`src/rtl/bcd_pkg.sv`:
```
// bcd_pkg: shared state encoding, digit limit and BCD range check for the nibble serializer
package bcd_pkg;
  typedef enum logic {IDLE, SEND} state_e;
  localparam logic [3:0] DIGIT_MAX = 4'd9;
  function automatic logic is_bcd(input logic [3:0] nib);
    return nib <= DIGIT_MAX;
  endfunction
endpackage

```
`src/rtl/bcd_digit_clamp.sv`:
```
// bcd_digit_clamp: saturates a non-BCD nibble to 9 and flags it
module bcd_digit_clamp
  import bcd_pkg::*;
(
  input  logic [3:0] nib_i,
  output logic [3:0] nib_o,
  output logic       err_o
);
  assign err_o = !is_bcd(nib_i);
  assign nib_o = err_o ? DIGIT_MAX : nib_i;
endmodule

```
`src/rtl/bcd_nibble_serializer.sv`:
```
// bcd_nibble_serializer: word-in, one-BCD-digit-per-beat-out serializer with valid/ready on both sides
// Build option BCD_CLAMP_EN: clamp digits above 9 to 9 and raise err_digit for that beat.
module bcd_nibble_serializer
  import bcd_pkg::*;
#(
  parameter int DIGITS    = 4,
  parameter bit MSD_FIRST = 1'b1
) (
  input  logic                clk,
  input  logic                rst,
  input  logic [4*DIGITS-1:0] in_data,
  input  logic                in_valid,
  output logic                in_ready,
  output logic [3:0]          out_nibble,
  output logic                out_valid,
  input  logic                out_ready,
  output logic                out_last,
  output logic                err_digit,
  output logic                busy
);
  localparam int W = 4 * DIGITS;
  localparam int IW = $clog2(DIGITS);
  localparam logic [IW-1:0] LAST_IDX = IW'(DIGITS - 1);
  state_e state_q, state_d;
  logic [W-1:0] sr_q, sr_d;
  logic [IW-1:0] idx_q, idx_d;
  logic [3:0] nib_q, cur, nib;
  logic last_q, err_q, err, cap, acc;
  assign out_valid = state_q == SEND;
  assign busy = out_valid;
  assign acc = out_valid & out_ready;
  assign in_ready = (state_q == IDLE) | (acc & last_q);
  assign cap = in_valid & in_ready;
  always_comb begin
    sr_d = cap ? in_data : acc ? (MSD_FIRST ? sr_q << 4 : sr_q >> 4) : sr_q;
    idx_d = cap ? '0 : acc ? (idx_q == LAST_IDX ? '0 : idx_q + 1'b1) : idx_q;
    state_d = cap ? SEND : (acc & last_q) ? IDLE : state_q;
    cur = MSD_FIRST ? sr_d[W-1 -: 4] : sr_d[3:0];
  end
`ifdef BCD_CLAMP_EN
  bcd_digit_clamp u_clamp (.nib_i(cur), .nib_o(nib), .err_o(err));
`else
  assign nib = cur;
  assign err = 1'b0;
`endif
  // Output registers are recomputed from the next shift state, so a stall reproduces the same beat.
  always_ff @(posedge clk or posedge rst) begin
    if (rst) begin
      state_q <= IDLE;
      sr_q    <= '0;
      idx_q   <= '0;
      nib_q   <= '0;
      last_q  <= 1'b0;
      err_q   <= 1'b0;
    end else begin
      state_q <= state_d;
      sr_q    <= sr_d;
      idx_q   <= idx_d;
      nib_q   <= nib;
      last_q  <= (state_d == SEND) & (idx_d == LAST_IDX);
      err_q   <= err & (state_d == SEND);
    end
  end
  assign out_nibble = nib_q;
  assign out_last = last_q;
  assign err_digit = err_q;
endmodule
```
`config.mk`:
```
export PLATFORM = ihp-sg13g2
export DESIGN_NAME = bcd_nibble_serializer
export DESIGN_NICKNAME = d
export VERILOG_FILES = /design/src/rtl/bcd_pkg.sv /design/src/rtl/bcd_digit_clamp.sv /design/src/rtl/bcd_nibble_serializer.sv
export SDC_FILE = /design/constraint.sdc
export NUM_CORES = 1
export LEC_CHECK = 0
export BUFFER_PORTS_ARGS = -buffer_cell sg13g2_buf_2
export CAP_MARGIN = 20
export CORE_ASPECT_RATIO = 0.9
export CORE_MARGIN = 22
export CORE_UTILIZATION = 45
export DETAILED_ROUTE_END_ITERATION = 12
export GPL_TIMING_DRIVEN = 0
export PLACE_DENSITY = 0.73
export RECOVER_POWER = 50
export SLEW_MARGIN = 20
export SYNTH_ARGS = -nofsm -noshare
export SYNTH_HDL_FRONTEND = slang
export SYNTH_SLANG_ARGS = --single-unit
```
`constraint.sdc`:
```
create_clock -name clk -period 1 [get_ports clk]
set_input_delay 0.15 -clock clk [delete_from_list [all_inputs] [get_ports clk]]
set_output_delay 0.15 -clock clk [all_outputs]
set_load 0.02 [all_outputs]
```
==> flow_metrics.env, run 1 <==
export IMPL_cts_root_buf="buf_4"
export IMPL_hold_path_class="in -> reg"
export IMPL_cts_tree="built"
export IMPL_slew_viol_final=0
export IMPL_cts_made_buffers=5
export IMPL_route_metal3_wl_um=2280
export IMPL_n_antenna_cell=0
export IMPL_period_minus_slack_ns=0.948
export IMPL_crit_required_ns=1.05
export IMPL_crit_path_frequent_cell="buf_8"
export IMPL_clk_latency_ns=0.19
export IMPL_fmax_mhz=1050
export IMPL_ioPinCount=29
export IMPL_end_kind="flop"
export IMPL_ir_worst_vdd_uv=9060
export IMPL_placed_cell_area_um2=2650
export IMPL_finalPower_w=0.00318
export IMPL_syn_inst=149
export IMPL_route_metal4_wl_um=178
export IMPL_r2r_cells=6
export IMPL_clock_sinks=20
export IMPL_wirelength_um=5200
export IMPL_placeableCoreArea_um2=4840
export IMPL_htree_num_levels=2
export IMPL_synth_top_area_share_pct=42.4
export IMPL_post_synth_top_area_cell="dfrbpq_1"
export IMPL_antenna_found_initial=0
export IMPL_synthDistinctLibCells=22
export IMPL_grt_max_degree=9
export IMPL_ys_flop_type="dfrbpq_1"
export IMPL_taps=0
export IMPL_final_cells=194
export IMPL_ys_warn_count=1
export IMPL_max_slew_margin_pct=89.8
export IMPL_dp_hpwl_um=3940
export IMPL_grt_ovfl_total=0
export IMPL_syn2layout_area_growth_pct=21.8
export IMPL_wire_per_inst_um=26.8
export IMPL_gp_congestion=0.497
export IMPL_finish_utilization_pct=58.2
export IMPL_synth_most_common_cell="dfrbpq_1"
export IMPL_start_kind="flop"
export IMPL_cpPeakStageDelay_ns=0.20
export IMPL_worst_pin_slew_ns=0.255
export IMPL_nets=216
export IMPL_placed_cells_incl_taps=188
export IMPL_r2r_setup_slack_ns=0.05
export IMPL_crit_slowest_cell="dfrbpq_2"
export IMPL_io_buffers=27
export IMPL_rows=17
export IMPL_grt_usage_pct=5.58
export IMPL_vias=1214
export IMPL_cellPowerDensity_nw_per_um2=1130
export IMPL_synth_area_um2=2310
export IMPL_die_y_um=112
export IMPL_grt_pass1_vias=1249
export IMPL_r2r_start="out_last"
export IMPL_cp_max_fo=8
export IMPL_layout_drive_gt1_share_pct=25.8
export IMPL_fin_setup_tns_ns=0
export IMPL_drtAntennaViolNets=0
export IMPL_criticalPathCategory="reg -> reg"
export IMPL_dr_first_iter_drc_count=97
export IMPL_path_cells="and2_1 > buf_4 > buf_8 > buf_8 > mux2_1 > a221oi_1"
export IMPL_drv_fanout=0
export IMPL_drt_metal2_wl_um=2750
export IMPL_syn_nets=169
export IMPL_r2r_end="sr_q[13]"
export IMPL_clk_pin_slew_ns=0.04
export IMPL_hold_end="sr_q[3]"
export IMPL_drcViolationCount=0
export IMPL_avgSynthCellArea_um2=15.5
export IMPL_first_pass_iters=4
export IMPL_yosys_top_cells_area="dfrbpq_1 42%, mux2_1 9.4%, a221oi_1 8.2%"
export IMPL_arrival_ns=1.00
export IMPL_clk_path_buf_depth=2
export IMPL_initial_core_util_pct=47.8
export IMPL_p_leak_nw=142
export IMPL_stdcell_area_um2=2820
export IMPL_synth_ff_latch_count=20
export IMPL_viasPerCell=6.26
export IMPL_synthTopCellsByCount="20 x dfrbpq_1, 19 x inv_1, 17 x nor2_1"
export IMPL_min_from="in_data[3]"
export IMPL_setup_viol=0
export IMPL_status="completed"
export IMPL_worstHoldPathCells=2
export IMPL_grt_first_pass_wirelength_um=8160
export IMPL_maxCapViolations=0
export IMPL_finClkSkew_ns=0.00189
export IMPL_hold_viol=0
export IMPL_yosysSeqAreaShare_pct=42.4
export IMPL_rsz0062_at_grt="false"
export IMPL_die_w_um=120
export IMPL_die_area_um2=13400
export IMPL_finalCritPeriodShare_pct=94.8
[how the worst max path moves through the flow]
stage,start,end,depth (start not counted)
5_1_grt,busy,sr_q[1],5
6_report,out_last,sr_q[13],6
3_3_place_gp,rst,sr_q[12],2
3_5_place_dp,in_valid,sr_q[5],8
2_1_floorplan,out_last,sr_q[13],5
4_1_cts,busy,in_ready,4
[layer usage]
metal | track usage (%) | vias up | part of all wire, %
Metal3 | 8.53 | 38 | 44
Metal4 | 0.180 | 0 | 3.4
Metal2 | 14.4 | 567 | 53
Metal1 | - | 609 | -
Metal5 | 0 | - | 0
[what timing repair did]
action / in CTS / in global routing
endpoints found under the setup margin: 19 / 18
setup buffers: 0 / 1
hold buffers: 0 / 0
pin swaps: 0 / 4
gates resized for setup: 13 / 7
[flip-flops by register name, summed over array words and instances, names as in the netlist]
signal / flops
busy: 1
out_last: 1
sr_q: 16
idx_q: 2
[critical path: cells and delay by family (launching register included)]
family | cells | cell delay (ns)
buffers and inverters | 3 | 0.26
muxes | 1 | 0.15
AOI/OAI and AO/OA | 1 | 0.11
and+or+nand+nor | 1 | 0.09
DFF | 1 | 0.20
[metrics by stage]
stage               hold slack [ns]  setup slack (ns)
finish                        0.144            0.0517
global route                  0.132           0.00265
CTS                           0.141          0.000591
detailed placement            0.296            -0.305
global placement              0.294            0.0741
floorplan                     0.273            0.0972
[report_power, final]
part | switching, W | internal (W)
Sequential | 0.000141 | 0.00151
Clock | 0.000179 | 0.000184
Combinational | 0.000545 | 0.000625
Total | 0.000865 | 0.00232
[layout by cell type (no fill, tap or decap), drive strengths merged, types with 5 or more instances in the layout]
master,instances
nand3b,9
dfrbpq,20
nor2,18
nand2b,12
mux2,13
inv,19
a221oi,13
a21o,5
buf,61
o21ai,9
[logic make-up after synthesis]
| family | share of synthesized area, % |
|---|---|
| AOI/OAI and AO/OA | 15.6 |
| buffers and inverters | 11.8 |
| DFF | 42.4 |
| muxes | 10.3 |
| other | 0.314 |
| and+or+nand+nor | 19.6 |
[layout make-up]
cell class                      instances  area, um2
Fill cell                             277       2020
Buffer                                 16        172
Timing Repair Buffer                   40        419
Tie cell                                1       7.26
Clock buffer                            5       72.6
Sequential cell                        20        983
Inverter                               19        103
Multi-Input combinational cell         93       1060
No activity file was read; power rests on OpenSTA's default activity.
==> run 2, diff against run 1 <==
- CORE_UTILIZATION: 45 -> 54
- GPL_ROUTABILITY_DRIVEN: unset -> 0
- PLACE_DENSITY: 0.73 -> 0.84
==> flow_metrics.env, run 2 (synthesized netlist as in run 1, its figures left out) <==
export IMPL_status="completed"
export IMPL_setup_viol=0
export IMPL_worstHoldPathCells=2
export IMPL_fin_setup_tns_ns=0
export IMPL_p_leak_nw=105
export IMPL_cts_root_buf="buf_2"
export IMPL_die_area_um2=12000
export IMPL_hold_viol=0
export IMPL_htree_num_levels=2
export IMPL_fmax_mhz=1030
export IMPL_period_minus_slack_ns=0.967
export IMPL_ir_worst_vdd_uv=6530
export IMPL_wire_per_inst_um=28.3
export IMPL_rows=16
export IMPL_io_buffers=27
export IMPL_drv_fanout=0
export IMPL_nets=215
export IMPL_n_antenna_cell=0
export IMPL_first_pass_iters=4
export IMPL_die_w_um=113
export IMPL_end_kind="flop"
export IMPL_finalCritPeriodShare_pct=96.7
export IMPL_cp_max_fo=8
export IMPL_ctsHoldBuffers=0
export IMPL_viasPerCell=6.36
export IMPL_clock_sinks=20
export IMPL_grt_ovfl_total=0
export IMPL_top_regs="sr_q: 16 flops, idx_q: 2 flops"
export IMPL_cellPowerDensity_nw_per_um2=1130
export IMPL_crit_required_ns=1.06
export IMPL_wirelength_um=5460
export IMPL_dp_slack_ns=-0.291
export IMPL_drcViolationCount=0
export IMPL_r2r_cells=6
export IMPL_dp_hpwl_um=4200
export IMPL_initial_core_util_pct=55.7
export IMPL_postCtsSetupBuffers=0
export IMPL_regMostFlops="sr_q"
export IMPL_drtAntennaViolNets=0
export IMPL_cts_tree="built"
export IMPL_finish_utilization_pct=67.0
export IMPL_rsz0062_at_grt="true"
export IMPL_fin_ws_ns=0.0331
export IMPL_r2r_end="sr_q[13]"
export IMPL_r2r_start="out_last"
export IMPL_taps=0
export IMPL_worst_pin_slew_ns=0.251
export IMPL_die_y_um=106
export IMPL_crit_start="out_last"
export IMPL_placeableCoreArea_um2=4150
export IMPL_criticalPathCategory="reg -> reg"
export IMPL_antenna_found_initial=0
export IMPL_final_cell_mix="38 x buf_2, 19 x inv_1, 18 x dfrbpq_1"
export IMPL_hold_path_class="in -> reg"
export IMPL_finClkSkew_ns=0.00459
export IMPL_grt_pass1_vias=1208
export IMPL_maxCapViolations=0
export IMPL_slew_viol_final=0
export IMPL_max_slew_margin_pct=90.0
export IMPL_ioPinCount=29
export IMPL_clk_path_buf_depth=2
export IMPL_arrival_ns=1.02
export IMPL_start_kind="flop"
export IMPL_dr_first_iter_drc_count=125
export IMPL_r2r_setup_slack_ns=0.03
export IMPL_n_fill_cell=205
export IMPL_clk_latency_ns=0.20
export IMPL_crit_path_end="sr_q[13]"
export IMPL_grt_max_degree=9
export IMPL_largest_reg_flops=16
export IMPL_grt_first_pass_wirelength_um=8310
export IMPL_layout_drive_gt1_share_pct=29.0
export IMPL_vias=1228
export IMPL_grt_usage_pct=6.51
export IMPL_clk_pin_slew_ns=0.06
export IMPL_cts_made_buffers=5
export IMPL_mostFrequentLayoutCell="buf_2"
export IMPL_syn2layout_area_growth_pct=20.3
run 2: worst min-delay path by stage:
| stage | start | endpoint | slack (ns) |
|---|---|---|---|
| after floorplan | in_data[12] | sr_q[12] | 0.27 |
| after global placement | idx_q[1] | out_last | 0.29 |
| after detailed placement | sr_q[12] | sr_q[12] | 0.30 |
| after CTS | in_data[3] | sr_q[3] | 0.13 |
| after global routing | in_data[3] | sr_q[3] | 0.11 |
| final | in_data[1] | sr_q[1] | 0.14 |
run 2: area by class of cell:
cell class | instances | area (um2) | share of cell area, %
Buffer | 16 | 172 | 6.19
Multi-Input combinational cell | 93 | 1070 | 38.3
Inverter | 19 | 103 | 3.72
Clock buffer | 5 | 45.4 | 1.63
Timing Repair Buffer | 39 | 405 | 14.5
Sequential cell | 20 | 983 | 35.3
Tie cell | 1 | 7.26 | 0.261
run 2: per-stage QoR:
stage          cell area, um2  hold WS [ns]  power, W  cells
2_1_floorplan            2310         0.273   0.00239    149
4_1_cts                  2740         0.128   0.00308    193
5_1_grt                  2780         0.106   0.00329    193
6_report                 2780         0.137   0.00314    193
3_5_place_dp             2650         0.297   0.00275    188
3_3_place_gp             2560         0.292   0.00263    176
run 2: critical path, cell delays in order (launching register included):
cell,delay [ns]
dfrbpq_2,0.20
and2_1,0.09
buf_4,0.11
buf_8,0.08
buf_8,0.08
mux2_1,0.15
a221oi_1,0.12
run 2: routing by layer:
metal / vias to the layer above / track usage (%) / wire length, um
Metal5: - / 0 / 0
Metal4: 0 / 0.289 / 408
Metal3: 68 / 8.49 / 2050
Metal2: 557 / 18.8 / 3000
Metal1: 603 / - / -
run 2: what timing repair did:
action | 4_1_cts | 5_1_grt
endpoints found under the setup margin | 20 | 17
resized for setup | 12 | 10
cloned | 0 | 0
pin swaps | 0 | 0
run 2: where the power goes:
group,switching (W),internal (W)
clock network,0.000176,0.0000998
logic,0.000572,0.000632
registers,0.000155,0.00150
total,0.000903,0.00224
==> run 3, diff against run 2 <==
- RECOVER_POWER: 50 -> 100
==> flow_metrics.env, run 3 (synthesized netlist as in run 1, its figures left out) <==
export IMPL_vias=1225
export IMPL_route_metal3_wl_um=2070
export IMPL_drt_metal2_wl_um=2980
export IMPL_worst_pin_slew_ns=0.249
export IMPL_fin_setup_tns_ns=0
export IMPL_crit_required_ns=1.06
export IMPL_finClkSkew_ns=0.00461
export IMPL_hold_path_class="in -> reg"
export IMPL_worstHoldPathCells=2
export IMPL_mostFrequentLayoutCell="buf_2"
export IMPL_drcViolationCount=0
export IMPL_p_leak_nw=104
export IMPL_dp_hpwl_um=4200
export IMPL_n_fill_cell=210
export IMPL_grt_max_degree=9
export IMPL_drtAntennaViolNets=0
export IMPL_placeableCoreArea_um2=4150
export IMPL_die_area_um2=12000
export IMPL_cts_root_buf="buf_2"
export IMPL_viasPerCell=6.35
export IMPL_arrival_ns=1.02
export IMPL_cts_tree="built"
export IMPL_clk_path_buf_depth=2
export IMPL_end_kind="flop"
export IMPL_first_pass_iters=4
export IMPL_setup_viol=0
export IMPL_slew_viol_final=0
export IMPL_maxCapViolations=0
export IMPL_htree_num_levels=2
export IMPL_nets=215
export IMPL_wire_per_inst_um=28.2
export IMPL_die_w_um=113
export IMPL_period_minus_slack_ns=0.967
export IMPL_cellPowerDensity_nw_per_um2=1120
export IMPL_clk_pin_slew_ns=0.06
export IMPL_ir_worst_vdd_uv=6520
export IMPL_initial_core_util_pct=55.7
export IMPL_finish_utilization_pct=66.8
export IMPL_fmax_mhz=1030
export IMPL_io_buffers=27
export IMPL_placed_cells_incl_taps=188
export IMPL_grt_ovfl_total=0
export IMPL_largest_reg_flops=16
export IMPL_criticalPathCategory="reg -> reg"
export IMPL_grt_usage_pct=6.51
export IMPL_top_regs="sr_q: 16 flops, idx_q: 2 flops"
export IMPL_rows=16
export IMPL_clock_sinks=20
export IMPL_grt_pass1_vias=1208
export IMPL_final_cell_mix="33 x buf_2, 19 x inv_1, 18 x dfrbpq_1"
export IMPL_drv_fanout=0
export IMPL_die_y_um=106
export IMPL_dr_first_iter_drc_count=182
export IMPL_status="completed"
export IMPL_cp_max_fo=8
export IMPL_ctsHoldBuffers=0
export IMPL_grt_first_pass_wirelength_um=8310
export IMPL_antenna_found_initial=0
export IMPL_routed_top_layer="Metal4"
export IMPL_n_antenna_cell=0
export IMPL_route_metal4_wl_um=406
export IMPL_syn2layout_area_growth_pct=19.9
export IMPL_finalCritPeriodShare_pct=96.7
export IMPL_taps=0
export IMPL_cts_made_buffers=5
export IMPL_final_cells=193
export IMPL_wirelength_um=5450
export IMPL_ioPinCount=29
export IMPL_max_slew_margin_pct=90.1
export IMPL_hold_viol=0
export IMPL_rsz0062_at_grt="true"
export IMPL_postCtsSetupBuffers=0
export IMPL_seqCellArea_um2=983
export IMPL_r2r_cells=6
export IMPL_layout_drive_gt1_share_pct=26.4
export IMPL_clk_latency_ns=0.20
export IMPL_multiInputGateArea_um2=1070
export IMPL_start_kind="flop"
export IMPL_regMostFlops="sr_q"
run 3: cell types whose count changed in the layout (fill, tap and decap cells not counted):
cell and change:
buf_1 +5, buf_2 -5
run 3: routing by layer:
layer | global-route usage [%] | vias to the layer above
Metal1 | - | 604
Metal2 | 18.8 | 557
Metal3 | 8.49 | 64
Metal4 | 0.289 | 0
Metal5 | 0 | -
run 3: cell type report:
class	instances	share of cell area, %
Tie cell	1	0.262
Multi-Input combinational cell	93	38.5
Inverter	19	3.73
Clock buffer	5	1.64
Sequential cell	20	35.4
Timing Repair Buffer	39	14.3
Buffer	16	6.21
run 3: worst max-delay path, stage by stage, from the launching register on:
cell and delay [ns]:
dfrbpq_2 0.20, and2_1 0.09, buf_4 0.11, buf_8 0.08, buf_8 0.08, mux2_1 0.15
a221oi_1 0.12
run 3: worst paths after layout:
path | from | to | slack (ns)
max | out_last | sr_q[13] | 0.03
min | in_data[1] | sr_q[1] | 0.14
max reg2reg | out_last | sr_q[13] | 0.03
min reg2reg | sr_q[13] | sr_q[13] | 0.32
max in group asynchronous | rst | sr_q[0] | 0.35
min in group asynchronous | rst | sr_q[8] | 0.33
run 3: what timing repair did:
item	4_1_cts	5_1_grt
resized for setup	12	10
hold endpoints to repair	0	0
endpoints found under the setup margin	20	17
run 3: report_power, final:
| group | switching, W | internal (W) |
|---|---|---|
| Sequential | 0.000154 | 0.00150 |
| Combinational | 0.000570 | 0.000616 |
| Clock | 0.000176 | 0.0000998 |
run 3: stage by stage:
step	hold slack, ns	total power [W]	cell area (um2)	setup WS, ns
finish	0.137	0.00312	2770	0.0327
global route	0.106	0.00327	2770	-0.0112
CTS	0.128	0.00308	2740	0.00247
detailed placement	0.297	0.00275	2650	-0.291
global placement	0.292	0.00263	2560	0.0807
floorplan	0.273	0.00239	2310	0.0972
